## src/rtl/cascade_counter_pkg.sv

```systemverilog
`default_nettype none
// ============================================================================
// Module  : cascade_counter_pkg
// Brief   : Shared defaults and digit-width helper for the cascade counter.
// Revision: 1.0
// ============================================================================
package cascade_counter_pkg;

    // Smallest digit width able to hold values 0..modulus-1.
    function automatic int digit_width(input int modulus);
        int w;
        w = 1;
        while ((1 << w) < modulus) begin
            w++;
        end
        return w;
    endfunction

    localparam int DEF_DIGITS  = 2;
    localparam int DEF_MODULUS = 10;
    localparam int DEF_DIGIT_W = digit_width(DEF_MODULUS);

endpackage : cascade_counter_pkg
`default_nettype wire

```

## src/rtl/cascade_counter_mod_digit.sv

```systemverilog
`default_nettype none
// ============================================================================
// Module  : mod_digit
// Brief   : One modulo-MODULUS digit with clear, load, increment and decrement.
// Revision: 1.0
// ============================================================================
module mod_digit
    import cascade_counter_pkg::*;
#(
    parameter int DIGIT_W = DEF_DIGIT_W,
    parameter int MODULUS = DEF_MODULUS
) (
    input  logic               clk,
    input  logic               rst_n,
    input  logic               i_clear,
    input  logic               i_load,
    input  logic [DIGIT_W-1:0] i_load_val,
    input  logic               i_inc,
    input  logic               i_dec,
    output logic [DIGIT_W-1:0] o_val,
    output logic               o_at_max,
    output logic               o_at_zero
);

    localparam logic [DIGIT_W-1:0] c_MAX = DIGIT_W'(MODULUS - 1);

    logic [DIGIT_W-1:0] r_val;
    logic               w_load_ok;

    // Compare in 32 bits so MODULUS == 2**DIGIT_W does not truncate.
    assign w_load_ok = (32'(i_load_val) < 32'(MODULUS));

    always_ff @(posedge clk or negedge rst_n) begin
        if (!rst_n) begin
            r_val <= '0;
        end else if (i_clear) begin
            r_val <= '0;
        end else if (i_load) begin
            r_val <= w_load_ok ? i_load_val : '0;
        end else if (i_inc) begin
            r_val <= o_at_max ? '0 : r_val + 1'b1;
        end else if (i_dec) begin
            r_val <= o_at_zero ? c_MAX : r_val - 1'b1;
        end
    end

    assign o_val     = r_val;
    assign o_at_max  = (r_val == c_MAX);
    assign o_at_zero = (r_val == '0);

endmodule : mod_digit
`default_nettype wire

```

## src/rtl/cascade_counter.sv

```systemverilog
`default_nettype none
// ============================================================================
// Module  : cascade_counter
// Brief   : DIGITS-digit up/down cascaded modulo counter with tc and wrap.
// Revision: 1.0
// ============================================================================
module cascade_counter
    import cascade_counter_pkg::*;
#(
    parameter int DIGITS  = DEF_DIGITS,
    parameter int DIGIT_W = DEF_DIGIT_W,
    parameter int MODULUS = DEF_MODULUS
) (
    input  logic                      clock,
    input  logic                      reset,
    input  logic                      io_en,
    input  logic                      io_up,
    input  logic                      io_clear,
    input  logic                      io_load,
    input  logic [DIGITS*DIGIT_W-1:0] io_load_val,
    output logic [DIGITS*DIGIT_W-1:0] io_count,
    output logic                      io_tc,
    output logic                      io_wrap
);

    logic [DIGITS-1:0] w_at_max;
    logic [DIGITS-1:0] w_at_zero;
    logic [DIGITS-1:0] w_inc;
    logic [DIGITS-1:0] w_dec;
    logic              w_step;
    logic              w_all_max;
    logic              w_all_zero;
    logic              w_wrap_now;
    logic              r_wrap;

    // Counting happens only when neither clear nor load owns this edge.
    assign w_step = io_en & ~io_clear & ~io_load;

    generate
        for (genvar k = 0; k < DIGITS; k++) begin : g_digit
            // Bits at and above k forced to 1 so only lower digits matter.
            localparam logic [DIGITS-1:0] c_LO_MASK = DIGITS'((64'd1 << k) - 64'd1);

            assign w_inc[k] = w_step &  io_up & (&(w_at_max  | ~c_LO_MASK));
            assign w_dec[k] = w_step & ~io_up & (&(w_at_zero | ~c_LO_MASK));

            mod_digit #(
                .DIGIT_W (DIGIT_W),
                .MODULUS (MODULUS)
            ) u_digit (
                .clk        (clock),
                .rst_n      (reset),
                .i_clear    (io_clear),
                .i_load     (io_load),
                .i_load_val (io_load_val[k*DIGIT_W +: DIGIT_W]),
                .i_inc      (w_inc[k]),
                .i_dec      (w_dec[k]),
                .o_val      (io_count[k*DIGIT_W +: DIGIT_W]),
                .o_at_max   (w_at_max[k]),
                .o_at_zero  (w_at_zero[k])
            );
        end
    endgenerate

    assign w_all_max  = &w_at_max;
    assign w_all_zero = &w_at_zero;
    assign io_tc      = io_up ? w_all_max : w_all_zero;
    assign w_wrap_now = w_step & io_tc;

    always_ff @(posedge clock or negedge reset) begin
        if (!reset) begin
            r_wrap <= 1'b0;
        end else begin
            r_wrap <= w_wrap_now;
        end
    end

    assign io_wrap = r_wrap;

endmodule : cascade_counter
`default_nettype wire

```

## config.mk

```make
export PLATFORM = asap7
export DESIGN_NAME = cascade_counter
export DESIGN_NICKNAME = d
export VERILOG_FILES = /design/src/rtl/cascade_counter_pkg.sv /design/src/rtl/cascade_counter_mod_digit.sv /design/src/rtl/cascade_counter.sv
export SDC_FILE = /design/constraint.sdc
export NUM_CORES = 1
export LEC_CHECK = 0
export BUFFER_PORTS_ARGS = -buffer_cell BUFx2_ASAP7_75t_R
export CORE_MARGIN = 1
export CORE_UTILIZATION = 54
export CORNER = BC
export CTS_CLUSTER_SIZE = 24
export DETAILED_ROUTE_END_ITERATION = 6
export PLACE_DENSITY = 0.91
export SYNTH_ARGS = -nofsm -noshare
export SYNTH_HDL_FRONTEND = slang
export SYNTH_SLANG_ARGS = --single-unit
```

## constraint.sdc

```tcl
# times in ps, capacitances in fF
create_clock -name clock -period 213 [get_ports clock]
set_input_delay 31.95 -clock clock [delete_from_list [all_inputs] [get_ports clock]]
set_output_delay 31.95 -clock clock [all_outputs]
set_load 5 [all_outputs]
```

### Yosys cells after proc, flatten, opt, wreduce, memory -nomap -nowiden

Index checks and enable logic that the tools add are counted.

* reduce and logical (&&, ||, !) cells: 6
* add/sub/neg operators: 4
* bitwise logic cells: 10
* $lt $le $gt $ge: 2
* muxes and demuxes: 15
* eq/ne operators: 2

Operators with widths (count)
* 4-bit two-way mux: 14
* 4-bit by 1-bit adder with 4-bit output (second input constant): 2
* 4-bit == test (second input constant): 2
* 4-bit zero test: 2
* 4-bit less-than comparator (second input constant): 2
* 4-bit nonzero test: 2
* 4-bit by 1-bit subtractor with 4-bit output (second input constant): 2
* 1-bit bitwise AND: 7
* 2-bit AND reduction: 2
* 1-bit NOT: 3
* 1-bit two-way mux: 1

* logic and storage cells: 42
* output and inout port bits: 10
* flip-flop bits (word level): 9
* input port bits: 14

### Depth between registers and ports, before layout

Gate-level depths: netlist of run 1.

* depth in word-level cells: 9
* depth in mapped cells: 6
* depth with buffers taken out: 5

### Cells and area by module

From an unflattened synthesis of run 1, not the netlist that was laid out.

* cells, all modules: 129
* area, all modules: 14.653 sq um

By module, submodules not included
* mod_digit: sequential area each 1.516 sq um, instances 2, area each 6.561 sq um, cells each 57
* cascade_counter: sequential area each 0.379 sq um, instances 1, area each 1.531 sq um, cells each 15

### Least setup slack after synthesis of run 1

OpenSTA, ideal clock, no wires.

* path kind: flip-flop to flip-flop
* start point: register g_digit[1].u_digit.r_val[3]
* end point: register r_wrap, in the netlist io_wrap
* arrival time: 171.1 ps
* clock period less this slack: 185.8 ps
* required time: 198.3 ps
* stages on the path, launching flop included: 6
* setup time: 14.7 ps
* path buffers: 0
* path slack: 27.2 ps
* cells stage by stage: DFFASRHQNx1 -> INVx1 -> AND3x1 -> AO21x1 -> AND3x1 -> AND2x2

* word-level cells in the longest chain between the ends: 4
* elaborated cells between the ends (all ways): 6
* those cells by class: 1 x eq/ne; 1 x mux; 1 x bitwise; 3 x reduce/logical

RTL lines
* start, declared: RTL line cascade_counter_mod_digit.sv:27 `logic [DIGIT_W-1:0] r_val;`
* start signal, assigned: RTL line cascade_counter_mod_digit.sv:39 `r_val <= w_load_ok ? i_load_val : '0;`
* start signal, assigned: RTL line cascade_counter_mod_digit.sv:41 `r_val <= o_at_max ? '0 : r_val + 1'b1;`
* start signal, assigned: RTL line cascade_counter_mod_digit.sv:43 `r_val <= o_at_zero ? c_MAX : r_val - 1'b1;`
* 4-bit == test or 4-bit zero test (tied branches): RTL line cascade_counter_mod_digit.sv:48, cascade_counter_mod_digit.sv:49
* 2-bit AND reduction, on equally long branches: RTL line cascade_counter.sv:65, cascade_counter.sv:66
* 1-bit two-way mux (*): RTL line cascade_counter.sv:67 `assign io_tc = io_up ? w_all_max : w_all_zero;`
* net io_tc: RTL line cascade_counter.sv:22 `output logic io_tc,`
* 1-bit bitwise AND (*): RTL line cascade_counter.sv:68 `assign w_wrap_now = w_step & io_tc;`
* net w_wrap_now: RTL line cascade_counter.sv:33 `logic w_wrap_now;`
* end signal, assigned: RTL line cascade_counter.sv:74 `r_wrap <= w_wrap_now;`
* end, declared: RTL line cascade_counter.sv:34 `logic r_wrap;`

The timed path passes the listed nets; every way through them passes the cells marked *.
A chain may end at the register's enable or synchronous reset.

### Worst setup path in the final report of run 1

* start point: register g_digit[0].u_digit.r_val[1]
* end point: output port io_tc

* word-level cells in the longest chain between the ends: 3
* elaborated cells between the ends (all ways): 5
* those cells by class: 1 x eq/ne; 1 x mux; 3 x reduce/logical

RTL lines (RTL line)
* start, declared: cascade_counter_mod_digit.sv:27
* start signal, assigned: cascade_counter_mod_digit.sv:39
* start signal, assigned: cascade_counter_mod_digit.sv:41
* start signal, assigned: cascade_counter_mod_digit.sv:43
* 4-bit == test or 4-bit zero test (tied branches): cascade_counter_mod_digit.sv:48, cascade_counter_mod_digit.sv:49
* 2-bit AND reduction, on equally long branches: cascade_counter.sv:65, cascade_counter.sv:66
* 1-bit two-way mux (*): cascade_counter.sv:67
* end, declared: cascade_counter.sv:22

Mark *: on every way between the ends. The rest lies on a longest branch, timed or not.

==> results.rst, run 1 <==
.. list-table::
   :header-rows: 1

   * - Metric
     - Value
   * - Number of detailed-route iterations in the first pass
     - 4
   * - GRT M3 Usage
     - 0.198
   * - Number of pins with negative max-slew slack in the final report
     - 0
   * - Clock network latency to the later pin of the worst-skew pair
     - 30 ps
   * - Static power due to leakage
     - 0.0102 uW
   * - Total routing usage reported by global routing
     - 0.0867
   * - Power spent charging and discharging nets
     - 94.7 uW
   * - Placed cell areas
     - 16.7 um2
   * - Count of buffer and inverter cells on the critical path
     - 1
   * - Warnings, synthesis
     - 1
   * - Max Freq
     - 4700 MHz
   * - Die footprint
     - 49.3 um2
   * - Filler-free cell count of the finished design
     - 193
   * - Die Ht
     - 7.02 um
   * - Worst Hold Margin
     - 11.5 ps
   * - Placed wire-length estimate after detailed placement
     - 249 um
   * - Crit path launch
     - g_digit[0].u_digit.o_val[1]
   * - Number of global-route vias before repair
     - 1280
   * - Synth Cell Area
     - 13.6 um2
   * - Count of inserted antenna diode cells
     - 0
   * - Detailed Route Iter0 Violations
     - 12
   * - Via count
     - 1339
   * - Arrival @ worst endpoint
     - 181 ps
   * - Portion of total power attributed to the clock network
     - 0.217
   * - Crit path cell chain
     - AND4x2, AND4x1, AO21x1, AND3x1, BUFx3
   * - Crit path required time
     - 181 ps
   * - Die X-Extent
     - 7.02 um
   * - Total CTS buffers
     - 3
   * - Cell family contributing the most delay on the critical path
     - simple AND/OR/NAND/NOR gates
   * - GRT Max-Usage Layer
     - M3
   * - Post-route minimum period
     - 213 ps
   * - Worst-path maximum fanout
     - 2
   * - Logic gate share of total power
     - 0.538
   * - RSZ-0062 raised after global routing
     - yes
   * - Worst IR Drop VDD
     - 0.00471 V
   * - Share of synthesized area occupied by flip-flops and latches
     - 0.251
   * - Final net count
     - 172
   * - Mapped Avg Cell Area
     - 0.121 um2
   * - # clock sinks
     - 9
   * - Count of input and output buffers
     - 23
   * - GRT overflow
     - 0
   * - Detailed-route wire length per cell
     - 1.75 um
   * - Largest stage delay on the critical path
     - 45 ps
   * - Initial core utilization
     - 0.564
   * - Element type at the critical path start
     - flop
   * - Fraction of power spent switching nets
     - 0.410
   * - Maximum clock insertion buffer count
     - 2
   * - Count of maximum capacitance violations
     - 0
   * - Design area
     - 17.7 um2
   * - Total power density per cell area
     - 13100 nW/um2
   * - Gp weighted congestion
     - 0.510
   * - Reg2Reg Launch Point
     - g_digit[0].u_digit.o_val[3]
   * - Number of instances in the synthesized netlist
     - 113
   * - Maximum number of pins on one net before global-route repair
     - 12
   * - Transition time at the pin with the least slew margin
     - 79.7 ps
   * - Fin. Hold Viols
     - 0
   * - Area of the core
     - 24.1 um2
   * - Count of cell instances traversed by the critical path
     - 5
   * - First-pass GRT wire length
     - 544 um
   * - Share of layout cells above drive strength 1
     - 0.452
   * - Element type at the critical path end
     - output port
   * - Final critical-path share of the clock period
     - 0.999
   * - DR vias/cell
     - 6.94
   * - Number of remaining DRC errors
     - 0
   * - Status
     - finished clean
   * - Detailed-route wire length
     - 337 um
   * - Seq pwr share
     - 0.244
   * - Type of the most critical hold path
     - in2async
   * - Cells on worst reg2reg path
     - 7
   * - Clock transition time at the flip-flop clock pins of the worst setup and hold paths
     - 15 ps
   * - Count of boundary I/O pins
     - 24
   * - # rows
     - 18
   * - Kind of critical path
     - reg2out
   * - Synthesis-to-finish area growth
     - 30.0%
   * - Root Buffer Master
     - BUFx2_ASAP7_75t_R
   * - Clock skew
     - 1.61 ps
   * - Routed Antenna Nets
     - 0
   * - Placed cell count
     - 181
   * - Critical Path Slowest Stage Cell
     - DFFASRHQNx1_ASAP7_75t_R
   * - Final setup vio count
     - 0
   * - Yosys reg bits
     - 9
   * - Max-slew headroom
     - 0.751
   * - Internal Pwr Total
     - 136 uW
   * - Fill cell instance count of the final layout
     - 114
   * - Global-route M2 utilization
     - 0.159
   * - CTS tree
     - done
   * - H-tree lvl count
     - 1
   * - M4 Usage GRT
     - 0.0168
   * - Synth cell types
     - 30
-- cells in the mapped netlist, drive strengths merged --
library cell   n  area share
XOR2           1       0.012
OR3            4       0.026
NOR2           6       0.039
AO32           3       0.026
OA21           4       0.030
NAND2          4       0.026
AND3          10       0.073
AO221          3       0.032
AOI21          2       0.017
AND4           5       0.039
TIEHI          1      0.0032
AO21           7       0.045
OR2            3       0.019
AOI211         2       0.026
AOI22          2       0.021
XNOR2          4       0.047
INV           15       0.048
AO22           1      0.0096
DFFASRHQN      9        0.25
OR4            4       0.030
AND2           7       0.045
NOR3           1       0.012
BUF            7       0.050
OAI21          1      0.0086
OA211          4       0.034
AO33           3       0.032
-- per-layer routing --
| metal | up-vias | wire (um) |
|---|---|---|
| M5 | 0 | 18 |
| M1 | 489 | - |
| M6 | 0 | 0 |
| M7 | - | 0 |
| M4 | 21 | 45 |
| M2 | 680 | 90 |
| M3 | 149 | 182 |
-- cell usage in the layout (no fill, tap or decap), types with 2 or more instances in the layout --
cell type	count
AO32x1_ASAP7_75t_R	3
TIEHIx1_ASAP7_75t_R	9
OA21x2_ASAP7_75t_R	4
NAND2x1_ASAP7_75t_R	4
XNOR2x2_ASAP7_75t_R	4
BUFx2_ASAP7_75t_R	27
INVx1_ASAP7_75t_R	15
OR3x1_ASAP7_75t_R	4
OA211x2_ASAP7_75t_R	4
OR4x1_ASAP7_75t_R	4
NOR2x1_ASAP7_75t_R	6
DFFASRHQNx1_ASAP7_75t_R	9
AO21x1_ASAP7_75t_R	7
AOI22x1_ASAP7_75t_R	2
AO221x1_ASAP7_75t_R	3
AND2x2_ASAP7_75t_R	7
AOI211x1_ASAP7_75t_R	2
AOI21x1_ASAP7_75t_R	2
OR2x2_ASAP7_75t_R	3
AO33x2_ASAP7_75t_R	3
BUFx3_ASAP7_75t_R	16
AND4x1_ASAP7_75t_R	4
AND3x1_ASAP7_75t_R	9
-- worst paths after layout --
| check | slack [ps] | end |
|---|---|---|
| worst max-delay path | 0.2 | io_tc |
| worst min-delay path | 11 | g_digit[1].u_digit.o_val[0] |
| worst max register to register | 11 | g_digit[1].u_digit.o_val[3] |
| worst min register to register | 54 | g_digit[1].u_digit.o_val[2] |
| max in group asynchronous | 190 | g_digit[0].u_digit.o_val[0] |
| min in group clock | 16 | g_digit[0].u_digit.o_val[0] |
-- cells by family (layout without fill, tap and decap cells) --
kind of cell    Yosys count  after routing  synth area share
xor+xnor                  5              5            0.0589
buf+inv                  22             58            0.0985
compound gates           32             32             0.282
flops                     9              9             0.251
other cells               1              9           0.00321
simple gates             44             44             0.307
-- registers in the layout, indices dropped and copies added, names as in the netlist --
name,flops
io_wrap,1
g_digit.u_digit.o_val,8
-- power groups by stage --
stage	registers, uW	clock network (uW)	logic (uW)
floorplan	54.6	0	93.8
global placement	60.0	0	110
detailed placement	60.4	0	112
CTS	56.3	49.0	122
global route	56.7	52.5	128
finish	56.5	50.2	124
-- worst register-to-register path: stages, from the launching register on --
cell	delay, ps
DFFASRHQNx1_ASAP7_75t_R	44
BUFx3_ASAP7_75t_R	18
NOR2x1_ASAP7_75t_R	11
AND3x4_ASAP7_75t_R	21
BUFx3_ASAP7_75t_R	15
AOI211x1_ASAP7_75t_R	40
AOI211x1_ASAP7_75t_R	19
AO22x1_ASAP7_75t_R	20
-- timing repair --
item                                   CTS  global route
setup buffers                            6             1
pin swaps                                1             1
hold buffers                             0             1
setup endpoints to repair                1             1
gates resized for setup                  1             0
endpoints found under the hold margin    0             1
-- stage by stage --
stage / TNS (ps) / power, uW / setup slack [ps] / utilization
3_3_place_gp: 0 / 170 / 17.5 / 0.692
2_1_floorplan: 0 / 148 / 27.2 / -
3_5_place_dp: 0 / 172 / 15.1 / 0.692
5_1_grt: -2.22 / 237 / -2.22 / 0.733
4_1_cts: 0 / 228 / 1.41 / 0.726
6_report: 0 / 231 / 0.211 / 0.733
-- layout make-up --
cell class                 instances  area [um2]  area share
clock buffer                       4       0.292      0.0165
tap                               36        1.05      0.0593
timing repair buffer              39        3.08       0.174
inverter                          15       0.656      0.0371
tie                                9       0.394      0.0222
sequential                         9        3.41       0.193
multi-input combinational         81        8.82       0.498
Power figures use the tool's default switching activity.
==> run 2: changes to the inputs <==
--- a/config.mk
+++ b/config.mk
@@ -6,12 +6,15 @@
 export NUM_CORES = 1
 export LEC_CHECK = 0
 export BUFFER_PORTS_ARGS = -buffer_cell BUFx2_ASAP7_75t_R
+export CELL_PAD_IN_SITES_DETAIL_PLACEMENT = 2
+export CELL_PAD_IN_SITES_GLOBAL_PLACEMENT = 2
+export CORE_ASPECT_RATIO = 2
 export CORE_MARGIN = 1
-export CORE_UTILIZATION = 54
+export CORE_UTILIZATION = 34
 export CORNER = BC
 export CTS_CLUSTER_SIZE = 24
 export DETAILED_ROUTE_END_ITERATION = 6
-export PLACE_DENSITY = 0.91
+export PLACE_DENSITY = 0.92
 export SYNTH_ARGS = -nofsm -noshare
 export SYNTH_HDL_FRONTEND = slang
 export SYNTH_SLANG_ARGS = --single-unit
==> run 2 against run 1 <==
The run now ends with negative setup slack unresolved. Clock skew grew 0.29 ps. Count of clock-buffer cells in the layout is the same. Wire length grew 31%. Clock power shrank 3%. Register-to-register slack gained 7 ps. Fmax shrank 0.85%.
==> results.rst, run 2 (synthesized netlist as in run 1, its figures left out) <==
.. list-table::
   :header-rows: 1

   * - Metric
     - Value
   * - First-pass GRT wire length
     - 683 um (+26%)
   * - Count of maximum capacitance violations
     - 0 (unchanged)
   * - Post-Place Setup Slack
     - 18.7 ps (+3.57 ps)
   * - Design area
     - 18.6 um2 (+4.9%)
   * - Number of detailed-route iterations in the first pass
     - 3 (-1)
   * - Element type at the critical path end
     - output port
   * - Gp weighted congestion
     - 0.499 (-2.2%)
   * - H-tree lvl count
     - 1 (unchanged)
   * - Count of input and output buffers
     - 23 (unchanged)
   * - Clock network latency to the later pin of the worst-skew pair
     - 29 ps (about the same)
   * - Die Ht
     - 11.0 um (+56%)
   * - Worst Hold Margin
     - 1.14 ps (-10.3 ps)
   * - Number of global-route vias before repair
     - 1407 (+9.9%)
   * - Static power due to leakage
     - 0.0102 uW (+0.58%)
   * - # clock sinks
     - 9 (unchanged)
   * - # rows
     - 32 (+14)
   * - Clock skew
     - 1.90 ps (+0.287 ps)
   * - Maximum number of pins on one net before global-route repair
     - 12 (unchanged)
   * - DR vias/cell
     - 5.84 (-16%)
   * - Synthesis-to-finish area growth
     - 36.3%
   * - Most frequent cells in the layout
     - BUFx2_ASAP7_75t_R, INVx1_ASAP7_75t_R, BUFx3_ASAP7_75t_R
   * - Final net count
     - 171 (-0.58%)
   * - Area of the core
     - 38.3 um2 (+58%)
   * - Routed Antenna Nets
     - 0 (unchanged)
   * - Placed cell areas
     - 17.6 um2 (+5.4%)
   * - Final setup vio count
     - 1 (+1)
   * - Total CTS buffers
     - 3 (unchanged)
   * - Number of remaining DRC errors
     - 0 (unchanged)
   * - Sequential standard cell area
     - 3.41 um2 (unchanged)
   * - Multi-input gate area in the final layout
     - 8.88 um2 (+0.66%)
   * - Total power density per cell area
     - 12600 nW/um2 (-3.6%)
   * - Post-route minimum period
     - 215 ps (+1.83 ps)
   * - Detailed-route wire length
     - 443 um (+31%)
   * - Crit path required time
     - 181 ps (about the same)
   * - Worst reg-to-reg setup slack
     - 18 ps (+7 ps)
   * - Capture instance of the worst register-to-register path
     - g_digit[1].u_digit.o_val[3]
   * - Routed length on M4
     - 15 um (-67%)
   * - Detailed-route wire length per cell
     - 2.01 um (+15%)
   * - Reg2Reg Launch Point
     - g_digit[0].u_digit.o_val[3]
   * - Type of the most critical hold path
     - in2async
   * - GRT overflow
     - 0 (unchanged)
   * - Element type at the critical path start
     - flop
   * - M3 Wirelength
     - 281 um (+54%)
   * - Count of inserted antenna diode cells
     - 0 (unchanged)
   * - Crit path launch
     - g_digit[0].u_digit.o_val[3]
   * - Max Freq
     - 4660 MHz (-0.85%)
   * - CTS tree
     - done
   * - Final critical-path share of the clock period
     - 1.01 (+0.00860)
   * - Most frequent standard cell in the layout excluding fill and tap cells
     - BUFx2_ASAP7_75t_R
   * - Number of pins with negative max-slew slack in the final report
     - 0 (unchanged)
   * - Die footprint
     - 70.9 um2 (+44%)
   * - Max FFs per register
     - 8 (unchanged)
   * - Status
     - complete, but fails checks
   * - Share of layout cells above drive strength 1
     - 0.455 (+0.00290)
   * - Violated checks
     - negative setup slack
   * - Placed wire-length estimate after detailed placement
     - 350 um (+41%)
   * - Count of boundary I/O pins
     - 24 (unchanged)
   * - RSZ-0062 raised after global routing
     - yes
   * - Transition time at the pin with the least slew margin
     - 49.0 ps (-30.7 ps)
   * - Total routing usage reported by global routing
     - 0.0773 (-0.00941)
   * - Fin. Hold Viols
     - 0 (unchanged)
   * - Worst-path maximum fanout
     - 3 (+1)
   * - Die X-Extent
     - 6.48 um (-7.8%)
   * - Cells on worst reg2reg path
     - 8 (+1)
   * - Fill cell instance count of the final layout
     - 285 (+150%)
   * - Routed M2 length
     - 121 um (+34%)
   * - Initial core utilization
     - 0.356 (-0.208)
   * - Kind of critical path
     - reg2out
   * - Clock transition time at the flip-flop clock pins of the worst setup and hold paths
     - 15 ps (about the same)
   * - Detailed Route Iter0 Violations
     - 35 (+23)
   * - Max-slew headroom
     - 0.847 (+0.0959)
   * - Root Buffer Master
     - BUFx2_ASAP7_75t_R
   * - Arrival @ worst endpoint
     - 183 ps (+2 ps)
   * - Via count
     - 1284 (-4.1%)
   * - Maximum clock insertion buffer count
     - 2 (unchanged)
   * - CP Capture Point
     - io_tc
   * - Highest metal used
     - M5
   * - Setup WS post-layout
     - -1.62 ps (-1.83 ps)
   * - Worst IR Drop VDD
     - 0.00259 V (-45%)
[run 2: cell types whose count changed in the layout (fill, tap and decap cells not counted), sizes merged]
cell and delta:
BUF -1
[run 2: through the flow]
step	total power [uW]	utilization	TNS, ps	cells
after floorplan	148	-	0	121
after global placement	174	0.460	0	210
after detailed placement	176	0.460	0	210
after CTS	233	0.485	-1.58	220
final	234	0.485	-1.62	220
after global routing	240	0.485	-5.78	220
[run 2: area by class of cell]
type | count | share of cell area
Timing Repair Buffer | 38 | 0.165
Sequential cell | 9 | 0.184
Tie cell | 9 | 0.0212
Inverter | 15 | 0.0353
Clock buffer | 4 | 0.0157
Multi-Input combinational cell | 81 | 0.478
Tap cell | 64 | 0.101
[run 2: what timing repair did]
action                                  in CTS  in global routing
pin swaps                                    3                  0
setup buffers                                6                  0
hold buffers                                 0                  0
endpoints found under the setup margin       1                  1
resized for setup                            2                  0
[run 2: report_power, final]
group          switching, uW  internal [uW]  leakage [uW]
clock network           24.1           24.9      0.000174
logic                   65.9           61.5       0.00908
registers               6.65           50.5      0.000965
total                   96.7            137        0.0102
[run 2: worst min-delay path by stage]
| stage | end | slack, ps |
|---|---|---|
| global placement | g_digit[1].u_digit.o_val[0] | 37 |
| CTS | g_digit[0].u_digit.o_val[1] | 0.7 |
| finish | g_digit[0].u_digit.o_val[1] | 1 |
| floorplan | g_digit[0].u_digit.o_val[0] | 15 |
| detailed placement | g_digit[1].u_digit.o_val[0] | 37 |
| global route | g_digit[0].u_digit.o_val[1] | 0.03 |
[run 2: critical path, cell delays in order (launching register included)]
cell	delay, ps
DFFASRHQNx1_ASAP7_75t_R	48
AND4x2_ASAP7_75t_R	29
AND4x1_ASAP7_75t_R	23
AO21x1_ASAP7_75t_R	13
AND3x1_ASAP7_75t_R	21
BUFx3_ASAP7_75t_R	19
[run 2: routing by layer]
layer  global-route usage  vias to the layer above
M1                      -                      487
M2                  0.110                      715
M3                  0.205                       60
M4                0.00952                       22
M5                 0.0377                        0
M6                      0                        0
M7                      0                        -
==> run 3: changes to the inputs <==
--- a/config.mk
+++ b/config.mk
@@ -10,11 +10,11 @@
 export CELL_PAD_IN_SITES_GLOBAL_PLACEMENT = 2
 export CORE_ASPECT_RATIO = 2
 export CORE_MARGIN = 1
-export CORE_UTILIZATION = 34
+export CORE_UTILIZATION = 24
 export CORNER = BC
 export CTS_CLUSTER_SIZE = 24
 export DETAILED_ROUTE_END_ITERATION = 6
-export PLACE_DENSITY = 0.92
+export PLACE_DENSITY = 0.72
 export SYNTH_ARGS = -nofsm -noshare
 export SYNTH_HDL_FRONTEND = slang
 export SYNTH_SLANG_ARGS = --single-unit
==> run 3 against run 2 <==
The run now ends clean. First-iteration DRC count fell by 20%. Register-to-register slack gained 6 ps. Non-clock buffer count increased by 1. Hold slack worse by 0.080 ps. Via count decreased by 3.7%. Combinational power hardly changed. Count of clock-buffer cells in the layout unchanged. Fmax up 2.8%. Core utilization fell by 14 points. Clock skew decreased by 0.56 ps. Sequential power hardly changed. Wire length shrank 8.8%.
==> results.rst, run 3 (synthesized netlist as in run 1, its figures left out) <==
.. list-table::
   :header-rows: 1

   * - Metric
     - Value
   * - Critical Path Slowest Stage Cell
     - DFFASRHQNx1_ASAP7_75t_R
   * - Final net count
     - 172 (+0.58%)
   * - Root Buffer Master
     - BUFx2_ASAP7_75t_R
   * - Routed length on M4
     - 16 um (+6.7%)
   * - Detailed Route Iter0 Violations
     - 28 (-20%)
   * - Count of inserted antenna diode cells
     - 0 (unchanged)
   * - Count of boundary I/O pins
     - 24 (unchanged)
   * - Clock network latency to the later pin of the worst-skew pair
     - 28 ps (about the same)
   * - Worst reg-to-reg setup slack
     - 24 ps (+6 ps)
   * - Static power due to leakage
     - 0.0102 uW (-0.40%)
   * - # clock sinks
     - 9 (unchanged)
   * - Area of the core
     - 55.7 um2 (+46%)
   * - Number of global-route vias before repair
     - 1294 (-8.0%)
   * - Element type at the critical path end
     - output port
   * - First-pass GRT wire length
     - 639 um (-6.4%)
   * - Most frequent standard cell in the layout excluding fill and tap cells
     - BUFx2_ASAP7_75t_R
   * - Fin. Hold Viols
     - 0 (unchanged)
   * - Cells on worst reg2reg path
     - 6 (-2)
   * - Synthesis-to-finish area growth
     - 39.5%
   * - RSZ-0062 raised after global routing
     - yes
   * - Routed Antenna Nets
     - 0 (unchanged)
   * - Placed cell areas
     - 18.2 um2 (+3.3%)
   * - M3 Wirelength
     - 255 um (-9.3%)
   * - Share of layout cells above drive strength 1
     - 0.459 (+0.00347)
   * - Die X-Extent
     - 7.33 um (+13%)
   * - Element type at the critical path start
     - flop
   * - Count of maximum capacitance violations
     - 0 (unchanged)
   * - DR vias/cell
     - 5.26 (-9.8%)
   * - Capture instance of the worst register-to-register path
     - g_digit[1].u_digit.o_val[3]
   * - Status
     - finished clean
   * - Worst-path maximum fanout
     - 2 (-1)
   * - Number of remaining DRC errors
     - 0 (unchanged)
   * - Design area
     - 19.0 um2 (+2.4%)
   * - Max-slew headroom
     - 0.840 (-0.00666)
   * - Number of detailed-route iterations in the first pass
     - 3 (unchanged)
   * - Via count
     - 1237 (-3.7%)
   * - Final critical-path share of the clock period
     - 0.980 (-0.0278)
   * - Number of pins with negative max-slew slack in the final report
     - 0 (unchanged)
   * - Max Freq
     - 4790 MHz (+2.8%)
   * - Post-route minimum period
     - 209 ps (-5.91 ps)
   * - Crit path required time
     - 181 ps (about the same)
   * - Die footprint
     - 92.7 um2 (+31%)
   * - Transition time at the pin with the least slew margin
     - 51.2 ps (+2.13 ps)
   * - Count of input and output buffers
     - 23 (unchanged)
   * - Detailed-route wire length per cell
     - 1.72 um (-15%)
   * - Final setup vio count
     - 0 (-1)
   * - Max FFs per register
     - 8 (unchanged)
   * - Reg2Reg Launch Point
     - g_digit[1].u_digit.o_val[0]
   * - Worst IR Drop VDD
     - 0.00317 V (+23%)
   * - Fill cell instance count of the final layout
     - 361 (+27%)
   * - Maximum number of pins on one net before global-route repair
     - 11 (-1)
   * - Sequential standard cell area
     - 3.41 um2 (unchanged)
   * - Multi-input gate area in the final layout
     - 8.88 um2 (unchanged)
   * - Total power density per cell area
     - 12100 nW/um2 (-3.8%)
   * - Layout Utilization
     - 0.341 (-0.144)
   * - Placed wire-length estimate after detailed placement
     - 335 um (-4.3%)
   * - # rows
     - 39 (+22%)
   * - Most frequent cells in the layout
     - BUFx2_ASAP7_75t_R, BUFx3_ASAP7_75t_R, INVx1_ASAP7_75t_R
   * - Kind of critical path
     - reg2out
   * - Initial core utilization
     - 0.244 (-0.112)
   * - Worst Hold Margin
     - 1.06 ps (-0.0802 ps)
   * - Total routing usage reported by global routing
     - 0.0553 (-0.0220)
   * - Detailed-route wire length
     - 404 um (-8.8%)
   * - Total CTS buffers
     - 3 (unchanged)
   * - Maximum clock insertion buffer count
     - 2 (unchanged)
   * - Type of the most critical hold path
     - in2async
   * - Gp weighted congestion
     - 0.505 (+1.2%)
   * - Arrival @ worst endpoint
     - 177 ps (-6 ps)
   * - Crit path cell chain
     - AND4x2, AND4x1, AO21x1, AND3x1, BUFx3
   * - Largest stage delay on the critical path
     - 45 ps (-3 ps)
   * - Post-cts hold buffer count
     - 0 (unchanged)
   * - Die Ht
     - 12.7 um (+16%)
   * - GRT overflow
     - 0 (unchanged)
   * - Sum of negative setup slack
     - 0 ps (+1.62 ps)
   * - Routed M2 length
     - 121 um (unchanged)
   * - CTS tree
     - done
   * - Clock skew
     - 1.34 ps (-0.558 ps)
   * - Filler-free cell count of the finished design
     - 235 (+6.8%)
   * - H-tree lvl count
     - 1 (unchanged)
   * - Clock transition time at the flip-flop clock pins of the worst setup and hold paths
     - 13 ps (about the same)
   * - Placed cell count
     - 226 (+7.6%)
[run 3: how the worst max path moves through the flow]
stage	cells after the start	from	to
final	5	g_digit[0].u_digit.o_val[3]	io_tc
after global routing	5	g_digit[0].u_digit.o_val[3]	io_tc
after CTS	5	g_digit[0].u_digit.o_val[3]	io_tc
after detailed placement	5	g_digit[0].u_digit.o_val[0]	io_tc
after global placement	5	g_digit[0].u_digit.o_val[0]	io_tc
after floorplan	5	g_digit[1].u_digit.o_val[3]	io_wrap
[run 3: final cells by class]
class,instances,area share
tie,9,0.0207
multi-input combinational,81,0.467
clock buffer,4,0.0153
tap,78,0.120
sequential,9,0.180
inverter,15,0.0345
timing repair buffer,39,0.163
[run 3: worst max-delay path, delay by kind of cell (launching register included)]
family / cells / cell delay [ps]
AO/OA/AOI/OAI: 1 / 13
buffers and inverters: 1 / 18
flip-flops: 1 / 45
AND/OR/NAND/NOR: 3 / 71
[run 3: per-layer routing]
metal	vias to the layer above	part of all wire	track usage
M3	34	0.63	0.142
M2	703	0.30	0.0938
M1	489	-	-
M7	-	0	0
M5	0	0.027	0.0155
M4	11	0.040	0.00793
M6	0	0	0
[run 3: repair_timing]
action | in CTS | in global routing
setup endpoints to repair | 1 | 1
pin swaps | 2 | 1
setup buffers | 5 | 0
resized for setup | 1 | 1
[run 3: report_power, final]
group | switching [uW] | internal [uW]
Sequential | 6.63 | 50.6
Clock | 22.1 | 24.8
Combinational | 64.5 | 61.4
Total | 93.2 | 137
[run 3: through the flow]
step	total power, uW	setup WS [ps]
finish	230	4.29
global route	238	-0.568
CTS	230	2.95
detailed placement	178	24.3
global placement	177	25.0
floorplan	148	27.2
